$ cat src/rtl/payment_pkg.sv
// Shared types and denomination table for the payment path: FSM states,
// note codes and the code-to-value mapping used by the change dispenser.
package payment_pkg;

  localparam int NUM_DENOM = 9;

  typedef enum logic [2:0] {
    ST_IDLE,
    ST_SELECT,
    ST_PRESENT,
    ST_DONE,
    ST_SHORT
  } state_t;

  localparam logic [3:0] CODE_NONE = 4'd0;
  localparam logic [3:0] CODE_1    = 4'd1;
  localparam logic [3:0] CODE_2    = 4'd2;
  localparam logic [3:0] CODE_5    = 4'd3;
  localparam logic [3:0] CODE_10   = 4'd4;
  localparam logic [3:0] CODE_20   = 4'd5;
  localparam logic [3:0] CODE_50   = 4'd6;
  localparam logic [3:0] CODE_100  = 4'd7;
  localparam logic [3:0] CODE_200  = 4'd8;
  localparam logic [3:0] CODE_500  = 4'd9;

  // Face value of a note code; unused codes map to 0.
  function automatic logic [9:0] note_value(input logic [3:0] code);
    case (code)
      CODE_1:   note_value = 10'd1;
      CODE_2:   note_value = 10'd2;
      CODE_5:   note_value = 10'd5;
      CODE_10:  note_value = 10'd10;
      CODE_20:  note_value = 10'd20;
      CODE_50:  note_value = 10'd50;
      CODE_100: note_value = 10'd100;
      CODE_200: note_value = 10'd200;
      CODE_500: note_value = 10'd500;
      default:  note_value = 10'd0;
    endcase
  endfunction

endpackage

$ cat src/rtl/note_selector.sv
// Combinational greedy pick: the largest stocked note not exceeding the
// amount still owed.
module note_selector
  import payment_pkg::*;
#(
  parameter int AMT_W = 16
) (
  input  logic [AMT_W-1:0]     remaining,
  input  logic [NUM_DENOM-1:0] avail,
  output logic [3:0]           code,
  output logic                 found
);

  always_comb begin
    // NOTE: every output gets a default before the loop so no path can hold
    // a previous value, which would otherwise infer a latch.
    code  = CODE_NONE;
    found = 1'b0;
    // Ascending scan, so the last hit is the highest qualifying code.
    for (int i = 0; i < NUM_DENOM; i++) begin
      if (avail[i] && (AMT_W'(note_value(4'(i + 1))) <= remaining)) begin
        code  = 4'(i + 1);
        found = 1'b1;
      end
    end
  end

endmodule

$ cat src/rtl/change_dispenser.sv
// Pays out a refund amount one note at a time over a valid/ack handshake,
// tracking per-denomination stock and reporting completion or shortfall.
module change_dispenser
  import payment_pkg::*;
#(
  parameter int AMT_W    = 16,
  parameter int CNT_W    = 8,
  parameter int INV_INIT = 10
) (
  input  logic             clk,
  input  logic             rst,
  input  logic             refund_req,
  input  logic [AMT_W-1:0] refund_amt,
  input  logic             restock,
  input  logic             note_ack,
  output logic             note_valid,
  output logic [3:0]       note_code,
  output logic             busy,
  output logic             done,
  output logic             short,
  output logic [AMT_W-1:0] remaining,
  output logic [AMT_W-1:0] dispensed
);

  state_t                 state;
  logic [CNT_W-1:0]       inv [NUM_DENOM];
  logic [NUM_DENOM-1:0]   avail;
  logic [3:0]             sel_code;
  logic                   sel_found;
  logic [AMT_W-1:0]       cur_val;

  always_comb begin
    avail = '0;
    for (int i = 0; i < NUM_DENOM; i++) avail[i] = (inv[i] != '0);
  end

  assign cur_val = AMT_W'(note_value(note_code));
  assign busy    = (state != ST_IDLE);

  note_selector #(.AMT_W(AMT_W)) u_sel (
    .remaining (remaining),
    .avail     (avail),
    .code      (sel_code),
    .found     (sel_found)
  );

  // NOTE: all state here is sequential and uses non-blocking assignments so
  // every read in this block sees the pre-edge value.
  always_ff @(posedge clk or negedge rst) begin
    if (!rst) begin
      state      <= ST_IDLE;
      note_valid <= 1'b0;
      note_code  <= CODE_NONE;
      done       <= 1'b0;
      short      <= 1'b0;
      remaining  <= '0;
      dispensed  <= '0;
      // NOTE: the stock counters are a small register array, not a RAM, and
      // must come up full, so they are reset like any other flop.
      for (int i = 0; i < NUM_DENOM; i++) inv[i] <= CNT_W'(INV_INIT);
    end else begin
      done  <= 1'b0;
      short <= 1'b0;
      case (state)
        ST_IDLE: begin
          if (restock)
            for (int i = 0; i < NUM_DENOM; i++) inv[i] <= CNT_W'(INV_INIT);
          if (refund_req) begin
            remaining <= refund_amt;
            dispensed <= '0;
            state     <= (refund_amt == '0) ? ST_DONE : ST_SELECT;
          end
        end
        ST_SELECT: begin
          if (sel_found) begin
            note_code  <= sel_code;
            note_valid <= 1'b1;
            state      <= ST_PRESENT;
          end else if (remaining == '0) begin
            state <= ST_DONE;
          end else begin
            state <= ST_SHORT;
          end
        end
        ST_PRESENT: begin
          if (note_ack) begin
            remaining  <= remaining - cur_val;
            dispensed  <= dispensed + cur_val;
            for (int i = 0; i < NUM_DENOM; i++)
              if (note_code == 4'(i + 1)) inv[i] <= inv[i] - CNT_W'(1);
            note_valid <= 1'b0;
            note_code  <= CODE_NONE;
            state      <= ST_SELECT;
          end
        end
        ST_DONE: begin
          done  <= 1'b1;
          state <= ST_IDLE;
        end
        ST_SHORT: begin
          short <= 1'b1;
          state <= ST_IDLE;
        end
        default: state <= ST_IDLE;
      endcase
    end
  end

endmodule
$ cat config.mk
export PLATFORM = asap7
export DESIGN_NAME = change_dispenser
export DESIGN_NICKNAME = d
export VERILOG_FILES = /design/src/rtl/payment_pkg.sv /design/src/rtl/note_selector.sv /design/src/rtl/change_dispenser.sv
export SDC_FILE = /design/constraint.sdc
export NUM_CORES = 1
export LEC_CHECK = 0
export ABC_AREA = 0
export BUFFER_PORTS_ARGS = -buffer_cell BUFx4_ASAP7_75t_R
export CAP_MARGIN = 20
export CELL_PAD_IN_SITES_DETAIL_PLACEMENT = 0
export CELL_PAD_IN_SITES_GLOBAL_PLACEMENT = 1
export CORE_ASPECT_RATIO = 0.9
export CORE_MARGIN = 1
export CORE_UTILIZATION = 49
export CORNER = BC
export CTS_CLUSTER_SIZE = 10
export DETAILED_ROUTE_END_ITERATION = 8
export HOLD_SLACK_MARGIN = 6.0
export PLACE_DENSITY = 0.85
export SLEW_MARGIN = 20
export SYNTH_ARGS = -nofsm -noshare
export SYNTH_HDL_FRONTEND = slang
export SYNTH_SLANG_ARGS = --single-unit
$ cat constraint.sdc
# times in ps, capacitances in fF
create_clock -name clk -period 480 [get_ports clk]
set_clock_uncertainty 10 [all_clocks]
set_input_delay 72 -clock clk [delete_from_list [all_inputs] [get_ports clk]]
set_output_delay 72 -clock clk [all_outputs]
set_load 1 [all_outputs]
# ---- Word level (Yosys, flattened, before mapping)
# Memory sizes are Yosys's and may differ from the RTL's.
# Index checks and enable logic that the tools add are counted.
dict set report totals {
  reg_bits 114
  latch_bits 0
  ramBits 0
  romBits 144
  in_bits 21
  output_inout_bits 40
  elab_cells 149
  memories 1
}
# name depth width read_ports rd_ports_with_merged_regs write_ports line_no
set mem_list {}
lappend mem_list {{(name not given)} 16 9 1 0 0 payment_pkg.sv:28} ;# case (code)
dict set report classes {
  add_sub_neg 11
  multipliers 0
  n_div 0
  order_cmp 9
  eq_ne 26
  shift 0
  n_mux 50
  n_bitwise 0
  n_reduce_logical 36
}
# cell n
set op_table {}
lappend op_table {{72-bit two-way mux} 2}
lappend op_table {{72-bit one-hot mux with 2 select lines} 1}
lappend op_table {{8-bit two-way mux} 9}
lappend op_table {{8-bit nonzero test} 9}
lappend op_table {{8-bit by 1-bit subtractor with 8-bit output (second input constant)} 9}
lappend op_table {{16-bit two-way mux} 4}
lappend op_table {{16-bit one-hot mux with 2 select lines} 2}
lappend op_table {{4-bit AND reduction} 9}
lappend op_table {{16-bit logical NOT} 2}
lappend op_table {{2-bit inequality test (second input constant)} 13}
lappend op_table {{3-bit two-way mux} 8}
lappend op_table {{16-bit by 10-bit adder with 16-bit output} 1}
lappend op_table {{4-bit by 3-bit equality test with 1-bit output (second input constant)} 4}
lappend op_table {{1-bit by 16-bit <= comparator with 1-bit output (first input constant)} 1}
lappend op_table {{2-bit by 16-bit <= comparator with 1-bit output (first input constant)} 1}
lappend op_table {{3-bit by 16-bit <= comparator with 1-bit output (first input constant)} 1}
lappend op_table {{4-bit by 16-bit <= comparator with 1-bit output (first input constant)} 1}
lappend op_table {{5-bit by 16-bit <= comparator with 1-bit output (first input constant)} 1}
lappend op_table {{6-bit by 16-bit <= comparator with 1-bit output (first input constant)} 1}
lappend op_table {{7-bit by 16-bit <= comparator with 1-bit output (first input constant)} 1}
lappend op_table {{8-bit by 16-bit <= comparator with 1-bit output (first input constant)} 1}
lappend op_table {{9-bit by 16-bit <= comparator with 1-bit output (first input constant)} 1}
lappend op_table {{4-bit two-way mux} 4}
lappend op_table {{16-bit by 10-bit subtractor with 16-bit output} 1}
lappend op_table {{17 further kinds} 45}

# ---- Longest topological paths before layout
# Gate-level depths: netlist of the first run.
dict set report logic_depth {
  ltp_word 13
  depth_mapped 14
  depth_no_buf 13
}

# ---- Cells and area by module
# Synthesis of the first run repeated with hierarchy kept, for this count alone.
dict set report hier_totals {
  hier_cells 843
  hier_area_um2 114.438
}
# module instances cells_each area_each_um2 seq_area_each_um2
set by_module_without_submodules {}
lappend by_module_without_submodules {change_dispenser 1 795 109.073 43.215}
lappend by_module_without_submodules {note_selector 1 48 5.365 0.000}

# ---- Least setup slack after synthesis of the first run
# Ideal clock, no wire load.
dict set report synth_timing {
  path_type {register -> register}
  startpoint {register note_code[2]}
  endpoint {register dispensed[13]}
  setup_time_ps 14.7
  arrival_ps 332.7
  t_required_ps 455.3
  path_slack_ps 122.7
  path_stages_with_launch 15
  path_buffers 1
  period_less_slack_ps 357.3
  path_cell_list {DFFASRHQNx1 BUFx3 INVx1 OR4x1 INVx1 FAx1 FAx1 INVx1 MAJx2 AO21x1 OA211x2 OR3x1 AOI21x1 XNOR2x2 AND2x2}
}
dict set report synth_via {
  elab_chain_cells 4
}
# element line_no
set synth_lines {}
lappend synth_lines {{start, declared} change_dispenser.sv:17} ;# output logic [3:0] note_code,
lappend synth_lines {{start signal, assigned} change_dispenser.sv:76} ;# note_code <= sel_code;
lappend synth_lines {{memory read 16 x 9 bit} --}
lappend synth_lines {{16-bit by 10-bit adder with 16-bit output} change_dispenser.sv:88} ;# dispensed <= dispensed + cur_val;
lappend synth_lines {{16-bit two-way mux} change_dispenser.sv:86} ;# if (note_ack) begin
lappend synth_lines {{16-bit one-hot mux with 2 select lines} change_dispenser.sv:64} ;# case (state)
lappend synth_lines {{end signal, assigned} change_dispenser.sv:88}
lappend synth_lines {{end, declared} change_dispenser.sv:22} ;# output logic [AMT_W-1:0] dispensed
# Every way passes these cells. The select of a mux whose other input is x is not followed.
# A chain may end at the register's enable or synchronous reset.

# ---- Worst setup path in the final report of the first run
dict set report layout_timing {
  startpoint {register note_code[3]}
  endpoint {register dispensed[13]}
}
# The elaborated chain is that of the path after synthesis.

==> results of run 1 <==
## per-stage QoR
stage	hold slack (ps)	utilization, %
6_report	8.44	56.2
5_1_grt	8.22	56.2
4_1_cts	12.8	56.2
3_5_place_dp	28.4	54.1
3_3_place_gp	28.5	54.1
2_1_floorplan	27.1	-
## cell families (layout without fill, tap and decap cells)
| group | after synthesis | count (layout) | share of synthesized area (%) |
|---|---|---|---|
| AO/OA/AOI/OAI | 298 | 298 | 28.7 |
| AND/OR/NAND/NOR | 274 | 274 | 22.3 |
| buffers and inverters | 122 | 168 | 6.52 |
| flip-flops | 114 | 114 | 38.2 |
| XOR/XNOR | 20 | 20 | 2.86 |
| adder cells (fa/ha/maj) | 10 | 10 | 1.42 |
| other | 1 | 114 | 0.0387 |
## layout by cell type (no fill, tap or decap), types with 5 or more instances in the layout
cell type    netlist  routed
NAND2x1           55      54
AO22x1            11      11
INVx5              0       6
TIEHIx1            1     114
AO21x1           117     117
AOI211x1           5       5
AO32x1            14      14
OR5x1              5       5
AND2x2            48      48
XNOR2x2           16      16
INVx3              1       7
AND4x1            15      15
OR2x2             12      12
NOR2x1            12      12
INVx1             67      67
BUFx3              4       5
DFFASRHQNx1      114     114
AND3x1            76      76
OR3x1             22      22
OA211x2            6       6
BUFx4              0      61
AOI21x1           37      37
OR4x1              6       6
AO221x1            7       7
OAI21x1           56      56
BUFx10             0      16
OA21x2            30      30
MAJx2              6       6
AND5x1            15      15
## sequential cells by signal, summed over array words and instances (netlist names)
register,count
inv,72
dispensed,16
remaining,16
note_code,4
state,3
done,1
note_valid,1
short,1
## layout make-up
type	instances	area (um^2)	area share (%)
Clock inverter	14	1.46	1.13
Timing Repair Buffer	66	6.71	5.21
Sequential cell	114	43.2	33.6
Clock buffer	18	3.54	2.75
Inverter	70	3.12	2.43
Tap cell	106	3.09	2.40
Multi-Input combinational cell	602	62.5	48.6
Tie cell	114	4.99	3.88
## metal layers
| metal | vias up | GRT usage (%) | wire length, um |
|---|---|---|---|
| M1 | 3166 | - | - |
| M7 | - | 0 | 0 |
| M2 | 4803 | 24.9 | 936 |
| M6 | 0 | 0 | 0 |
| M4 | 58 | 3.58 | 270 |
| M5 | 0 | 1.74 | 48 |
| M3 | 558 | 17.9 | 1100 |
## path summary, 6_finish.rpt
path | end | slack (ps)
worst max-delay path | dispensed[13] | 97
worst min-delay path | remaining[13] | 8
worst max register to register | dispensed[13] | 97
worst min register to register | note_valid | 28
max in group asynchronous | inv[57] | 326
min in group clk | state[1] | 21
## power by group through the flow
stage / registers (W) / logic [W] / clock network, W
floorplan: 0.000441 / 0.00103 / 0
global placement: 0.000500 / 0.00112 / 0
detailed placement: 0.000500 / 0.00112 / 0
CTS: 0.000495 / 0.00112 / 0.000407
global route: 0.000503 / 0.00117 / 0.000420
finish: 0.000497 / 0.00113 / 0.000402
==> results.toml, run 1 <==
[run_status]
status = "complete, no violations"

[drt]
drt_iter0_markers = 231
ant_nets = 0
drc_errors = 0
wire_per_inst_um = 2.13
dr.pass1.iters = 4
finalWirelength_mm = 2.36
vias_per_cell = 7.78
vias = 8585

[die]
die_y_um = 16.4
fp-row-count = 53
dieArea_um2 = 296
core_area_um2 = 229
dieWidth_um = 18.0
num_io_pins = 61
start_util_pct = 49.4

[setup_path]
arrival_ps = 421
startpoint = "note_code[3]"
critPathMaxFanout = 12
slowest_stage = "DFFASRHQNx1"
r2r-start = "note_code[3]"
critPathRequiredTime_ps = 518
cp.buffers_inverters = 3
worstSetupPathType = "register to register"
r2r_cells = 13
cp.depth = 13
startpoint_type = "register"
crit_family = "flip-flops"
end_kind = "register"
worstPathCellList = "INVx2 > OR4x1 > INVx1 > FAx1 > FAx1 > INVx1 > MAJx2 > AO21x1 > OA211x2 > OR3x1 > AOI21x1 > XNOR2x2 > AND2x2"
slowest_delay_ps = 74

[placement]
gp_congestion = 0.562
dpl_cell_area_um2 = 124
dp_hpwl_mm = 1.69
placed_cells = 1072
pre_cts_ws_ps = 102
io_buffers = 60

[finish]
finalNetCount = 1010
drive_gt1_share_pct = 23.8
instances_no_fill = 1104
syn_to_final_growth_pct = 13.7
post-route-cell-area_um2 = 129
antenna_cells = 0
fill_cells = 1222

[sta]
relSlewSlack_pct = 54.6
hold_violations = 0
fin_crit_sh_pct = 79.8
fin_setup_tns_ps = 0
setup_ws_ps = 97.1
rsz0062_at_grt = "false"
maxSlewViolCount = 0
fmax_mhz = 2610
finalCriticalPeriod_ps = 383
setup_viol = 0
tightest_slew_ps = 145

[power_and_ir_drop]
p_int_w = 0.00111
power_frac_comb_pct = 55.6
clkPwrFrac_pct = 19.9
p_seq_share_pct = 24.5
p_leak_nw = 68.3
ir_drop_mv = 6.21
p_sw_share_pct = 45.0
p_sw_w = 0.000911
p_per_area_nw_per_um2 = 15700
finalPower_w = 0.00203

[cts]
cts-root-buf = "BUFx4"
clk_pin_slew_ps = 12
cts_tree = "done"
cts_setup_buffers = 0
clk_latency_ps = 63
cts.sinks = 114
cts_max_path_buffers = 2
cts_made_buffers = 17
cts_resized = 0
hold_buffers = 0
htree_levels = 4

[grt]
grt_max_degree = 51
grt_pass1_wl_mm = 3.75
gr-total-overflow = 0
grt_util_all_layers_pct = 9.76
grt_pass1_vias = 7549

[synthesis]
ys_dominant_reg_cell = "DFFASRHQNx1"
synth-seq-cells = 114
yosysTopAreaCellShare_pct = 38.2
synth_area_leaders = "DFFASRHQNx1 (38%), AO21x1 (9.0%), AND3x1 (5.9%)"
syn_inst = 839
yosysUniqueCellTypes = 47
yosysTopAreaCell = "DFFASRHQNx1"
synth_area_um2 = 113
yosysWarnings = 1
synth_common_cells = "AO21x1 (117), DFFASRHQNx1 (114), AND3x1 (76)"
avgSynthCellArea_um2 = 0.135
async_flop_share_pct = 100
ys_seq_area_share_pct = 38.2
yosysMostFrequentCell = "AO21x1"

[hold_path]
min_path_type = "input pin to asynchronous set/reset pin"

[run]
drv_cap = 0
Power figures use the tool's default switching activity.
==> run 2, diff against run 1 <==
clock period = 400 ps   (was 480 ps; I/O delays follow)
==> run 2 against run 1 <==
Compared with the run above:
- fmax is 7.6% higher
- first-iteration DRC count up 23%
- flip-flop and latch count unchanged
- final area is 0.66% higher
- wire length fell by 0.38%
- final cell count increased by 0.72%
- global-route usage about the same
==> results.toml, run 2 (same netlist as run 1, synthesis figures left out) <==
[power_and_ir_drop]
ir_drop_mv = 7.63
p_per_area_nw_per_um2 = 19000
p_leak_nw = 69.2

[die]
start_util_pct = 49.4
dieArea_um2 = 296
num_io_pins = 61
dieWidth_um = 18.0
fp-row-count = 53
die_y_um = 16.4
core_area_um2 = 229

[drt]
drc_errors = 0
vias = 8577
wire_per_inst_um = 2.11
drt_iter0_markers = 283
ant_nets = 0
finalWirelength_mm = 2.35
vias_per_cell = 7.71
dr.pass1.iters = 4

[finish]
syn_to_final_growth_pct = 14.5
antenna_cells = 0
layout_commonest_cell = "AO21x1"
top_regs = "inv (72), dispensed (16), remaining (16)"
final_cell_mix = "AO21x1 (117), DFFASRHQNx1 (114), TIEHIx1 (114), AND3x1 (76), INVx1 (67)"
drive_gt1_share_pct = 24.5
finalNetCount = 1018
regMostFlops = "inv"
largest_reg_flops = 72

[sta]
fin_crit_sh_pct = 89.0
fmax_mhz = 2810
relSlewSlack_pct = 27.6
hold_ws_ps = 4.17
setup_viol = 0
tightest_slew_ps = 232
rsz0062_at_grt = "false"
hold_violations = 0
maxSlewViolCount = 0
fin_setup_tns_ps = 0
finalCriticalPeriod_ps = 356

[cts]
cts_setup_buffers = 0
cts-root-buf = "BUFx4"
cts_max_path_buffers = 2
clk_latency_ps = 63
cts.sinks = 114
cts_resized = 0
clk_pin_slew_ps = 12
cts_tree = "done"
htree_levels = 4
cts_made_buffers = 17

[setup_path]
worstSetupPathType = "register to register"
crit_family = "simple AND/OR/NAND/NOR gates"
slowest_stage = "DFFASRHQNx1"
arrival_ps = 394
critPathMaxFanout = 9
end_kind = "register"
cp.buffers_inverters = 1
critPathRequiredTime_ps = 438
slowest_delay_ps = 67
cpMostUsedCell = "FAx1"
startpoint_type = "register"
worstPathCellList = "AND3x1 > FAx1 > FAx1 > INVx1 > MAJx2 > AO21x1 > OA211x2 > OR3x1 > AOI21x1 > AND4x1 > OR2x2"

[hold_path]
min_path_type = "input pin to asynchronous set/reset pin"

[grt]
grt_pass1_wl_mm = 3.77
grt_max_degree = 65
grt_util_all_layers_pct = 9.78
gr-total-overflow = 0
grt_pass1_vias = 7571

[run]
drv_cap = 0

[placement]
io_buffers = 60
dp_hpwl_mm = 1.71
gp_congestion = 0.571

[run_status]
status = "complete, no violations"
## run 2: cell count changes in the layout (fill, tap and decap cells not counted), moves of 2 or more
cell | before | now
BUFx12 | 0 | 2
INVx3 | 7 | 5
BUFx3 | 5 | 13
INVx4 | 1 | 3
## run 2: repair_timing
| action | CTS | global route |
|---|---|---|
| hold buffers | 0 | 1 |
| setup endpoints to repair | 0 | 0 |
| hold endpoints to repair | 0 | 1 |
## run 2: per-stage QoR
step                      util [%]  cells  total power (W)  area [um^2]  setup slack (ps)
after global routing          56.6   1112          0.00254          129              31.5
final                         56.6   1112          0.00246          129              44.0
after global placement        54.3   1079          0.00195          124              51.4
after detailed placement      54.3   1079          0.00195          124              47.2
after floorplan                  -    952          0.00177          118              42.7
after CTS                     56.6   1111          0.00246          129              45.2
## run 2: layout make-up
cell class / count / area, um^2
Fill cell: 1253 / 99.2
Multi-Input combinational cell: 602 / 62.5
Sequential cell: 114 / 43.2
Timing Repair Buffer: 74 / 7.33
Tie cell: 114 / 4.99
Clock buffer: 19 / 3.83
Inverter: 70 / 3.12
Tap cell: 106 / 3.09
Clock inverter: 13 / 1.39
## run 2: metal layers
layer | wire, um | up-vias | track usage, %
M7 | 0 | - | 0
M6 | 0 | 0 | 0
M5 | 66 | 0 | 2.10
M4 | 248 | 74 | 2.95
M3 | 1070 | 535 | 17.6
M2 | 964 | 4785 | 25.7
M1 | - | 3183 | -
## run 2: path summary, 6_finish.rpt
check	start	end	slack (ps)	cells after the start
worst max-delay path	note_code[0]	dispensed[15]	44	11
worst min-delay path	rst	inv[4]	4	2
worst max register to register	note_code[0]	dispensed[15]	44	11
worst min register to register	note_valid	note_valid	29	1
max in group asynchronous	rst	inv[41]	249	2
min in group clk	refund_req	state[1]	8	3
## run 2: power by group
group	leakage, nW	internal, W	switching (W)
Sequential	12.3	0.000441	0.000155
Combinational	52.4	0.000632	0.000725
Clock	4.56	0.000290	0.000212
Total	69.2	0.00136	0.00109
==> run 3, diff against run 2 <==
CORE_ASPECT_RATIO = 0.6   (was 0.9)
clock period = 361 ps   (was 400 ps; I/O delays follow)
==> run 3 against run 2 <==
Compared with the run above:
- worst setup slack got worse by 32 ps
- sequential power rose by 7.6%
- sequential share of layout area fell by 0.22 points
- final cell count barely moved
- via count rose by 4.3%
- combinational power rose by 15%
- non-clock buffer count rose by 19
- die area rose by 0.64%
- utilization rose by 0.83 points
- power rose by 13%
- flip-flop and latch count did not move
==> results.toml, run 3 (same netlist as run 1, synthesis figures left out) <==
[setup_path]
startpoint_type = "register"
end_kind = "register"
worstSetupPathType = "register to register"
r2r_slack_ps = 12
critPathRequiredTime_ps = 400
arrival_ps = 388
critPathMaxFanout = 8

[sta]
fmax_mhz = 2860
fin_setup_tns_ps = 0
rsz0062_at_grt = "false"
setup_viol = 0
hold_violations = 0
finalCriticalPeriod_ps = 349
relSlewSlack_pct = 42.0
tightest_slew_ps = 186
fin_crit_sh_pct = 96.7
maxSlewViolCount = 0

[power_and_ir_drop]
p_int_w = 0.00155
p_sw_share_pct = 44.2
p_leak_nw = 70.7
ir_drop_mv = 9.70
clkPwrFrac_pct = 20.3
power_frac_comb_pct = 56.6
p_seq_share_pct = 23.1
p_per_area_nw_per_um2 = 21300
p_sw_w = 0.00123
finalPower_w = 0.00278

[drt]
dr.pass1.iters = 4
wire_per_inst_um = 2.31
drt_iter0_markers = 259
drc_errors = 0
vias = 8950
finalWirelength_mm = 2.56
ant_nets = 0
vias_per_cell = 8.06

[die]
dieWidth_um = 21.6
dieArea_um2 = 298
fp-row-count = 43
start_util_pct = 49.8
num_io_pins = 61
die_y_um = 13.8
core_area_um2 = 227

[finish]
syn_to_final_growth_pct = 15.3
largest_reg_flops = 72
finalNetCount = 1037
top_regs = "inv (72), dispensed (16), remaining (16)"
final_cell_mix = "AO21x1 (117), DFFASRHQNx1 (114), TIEHIx1 (114), AND3x1 (76), INVx1 (67)"
drive_gt1_share_pct = 25.9
antenna_cells = 0
layout_commonest_cell = "AO21x1"
regMostFlops = "inv"

[grt]
grt_pass1_vias = 7528
grt_max_degree = 57
gr-total-overflow = 0
grt_pass1_wl_mm = 4.02
grt_util_all_layers_pct = 10.7

[cts]
clk_latency_ps = 64
cts-root-buf = "BUFx4"
cts_made_buffers = 17
cts_max_path_buffers = 2
clk_pin_slew_ps = 11
cts.sinks = 114
cts_tree = "done"
htree_levels = 4

[hold_path]
min_path_type = "input pin to asynchronous set/reset pin"

[placement]
io_buffers = 60
gp_congestion = 0.590
dp_hpwl_mm = 1.89

[run]
drv_cap = 0

[run_status]
status = "complete, no violations"
## run 3: cell count changes in the layout (fill, tap and decap cells not counted), sizes merged
cell / change
CKINVDC: -1
BUF: +21
INV: -1
## run 3: final cells by class
type	count	area (um^2)
timing repair buffer	93	8.97
tap	86	2.51
fill	1220	96.6
inverter	70	3.12
clock buffer	21	4.14
sequential	114	43.2
tie	114	4.99
clock inverter	11	0.904
multi-input combinational	602	62.5
## run 3: repair_timing
item / CTS / global route
endpoints found under the hold margin: 14 / 0
setup endpoints to repair: 0 / 2
hold buffers: 7 / 0
gates resized for setup: 0 / 0
setup buffers: 0 / 1
## run 3: worst paths after layout
check | start | to | cells after the start
max | note_code[2] | dispensed[11] | 12
min reg2reg | note_valid | note_valid | 1
min in group clk | refund_amt[0] | remaining[0] | 3
max reg2reg | note_code[2] | dispensed[11] | 12
min | rst | state[0] | 2
max in group asynchronous | rst | note_code[2] | 3
## run 3: worst max-delay path, stage by stage (launching register included)
cell and delay (ps):
DFFASRHQNx1 57, INVx1 14, OR4x1 26, INVx1 11, FAx1 24, BUFx3 22
OA33x2 31, AO221x1 22, AND3x2 21, AO21x1 21, OA31x2 27, OR5x1 37
OAI21x1 7
## run 3: per-stage QoR
step	hold slack, ps	setup WS (ps)	cells	instance area (um^2)	utilization (%)
6_report	8.35	11.9	1111	130	57.4
5_1_grt	7.99	3.19	1111	130	57.4
4_1_cts	10.1	9.50	1110	130	57.4
3_5_place_dp	28.8	12.4	1071	125	55.0
3_3_place_gp	28.6	15.7	1071	125	55.0
2_1_floorplan	18.4	3.67	952	118	-
## run 3: power groups by stage
stage / clock network [W] / logic (W) / registers (W)
after global placement: 0 / 0.00155 / 0.000644
final: 0.000565 / 0.00157 / 0.000641
after detailed placement: 0 / 0.00156 / 0.000645
after global routing: 0.000589 / 0.00164 / 0.000649
after CTS: 0.000570 / 0.00156 / 0.000638
after floorplan: 0 / 0.00137 / 0.000586
## run 3: layer usage
metal / global-route usage (%) / wire length, um / vias up
M4: 4.14 / 367 / 57
M5: 2.38 / 49 / 0
M1: - / - / 3220
M2: 30.6 / 1110 / 4997
M7: 0 / 0 / -
M3: 16.3 / 1040 / 676
M6: 0 / 0 / 0
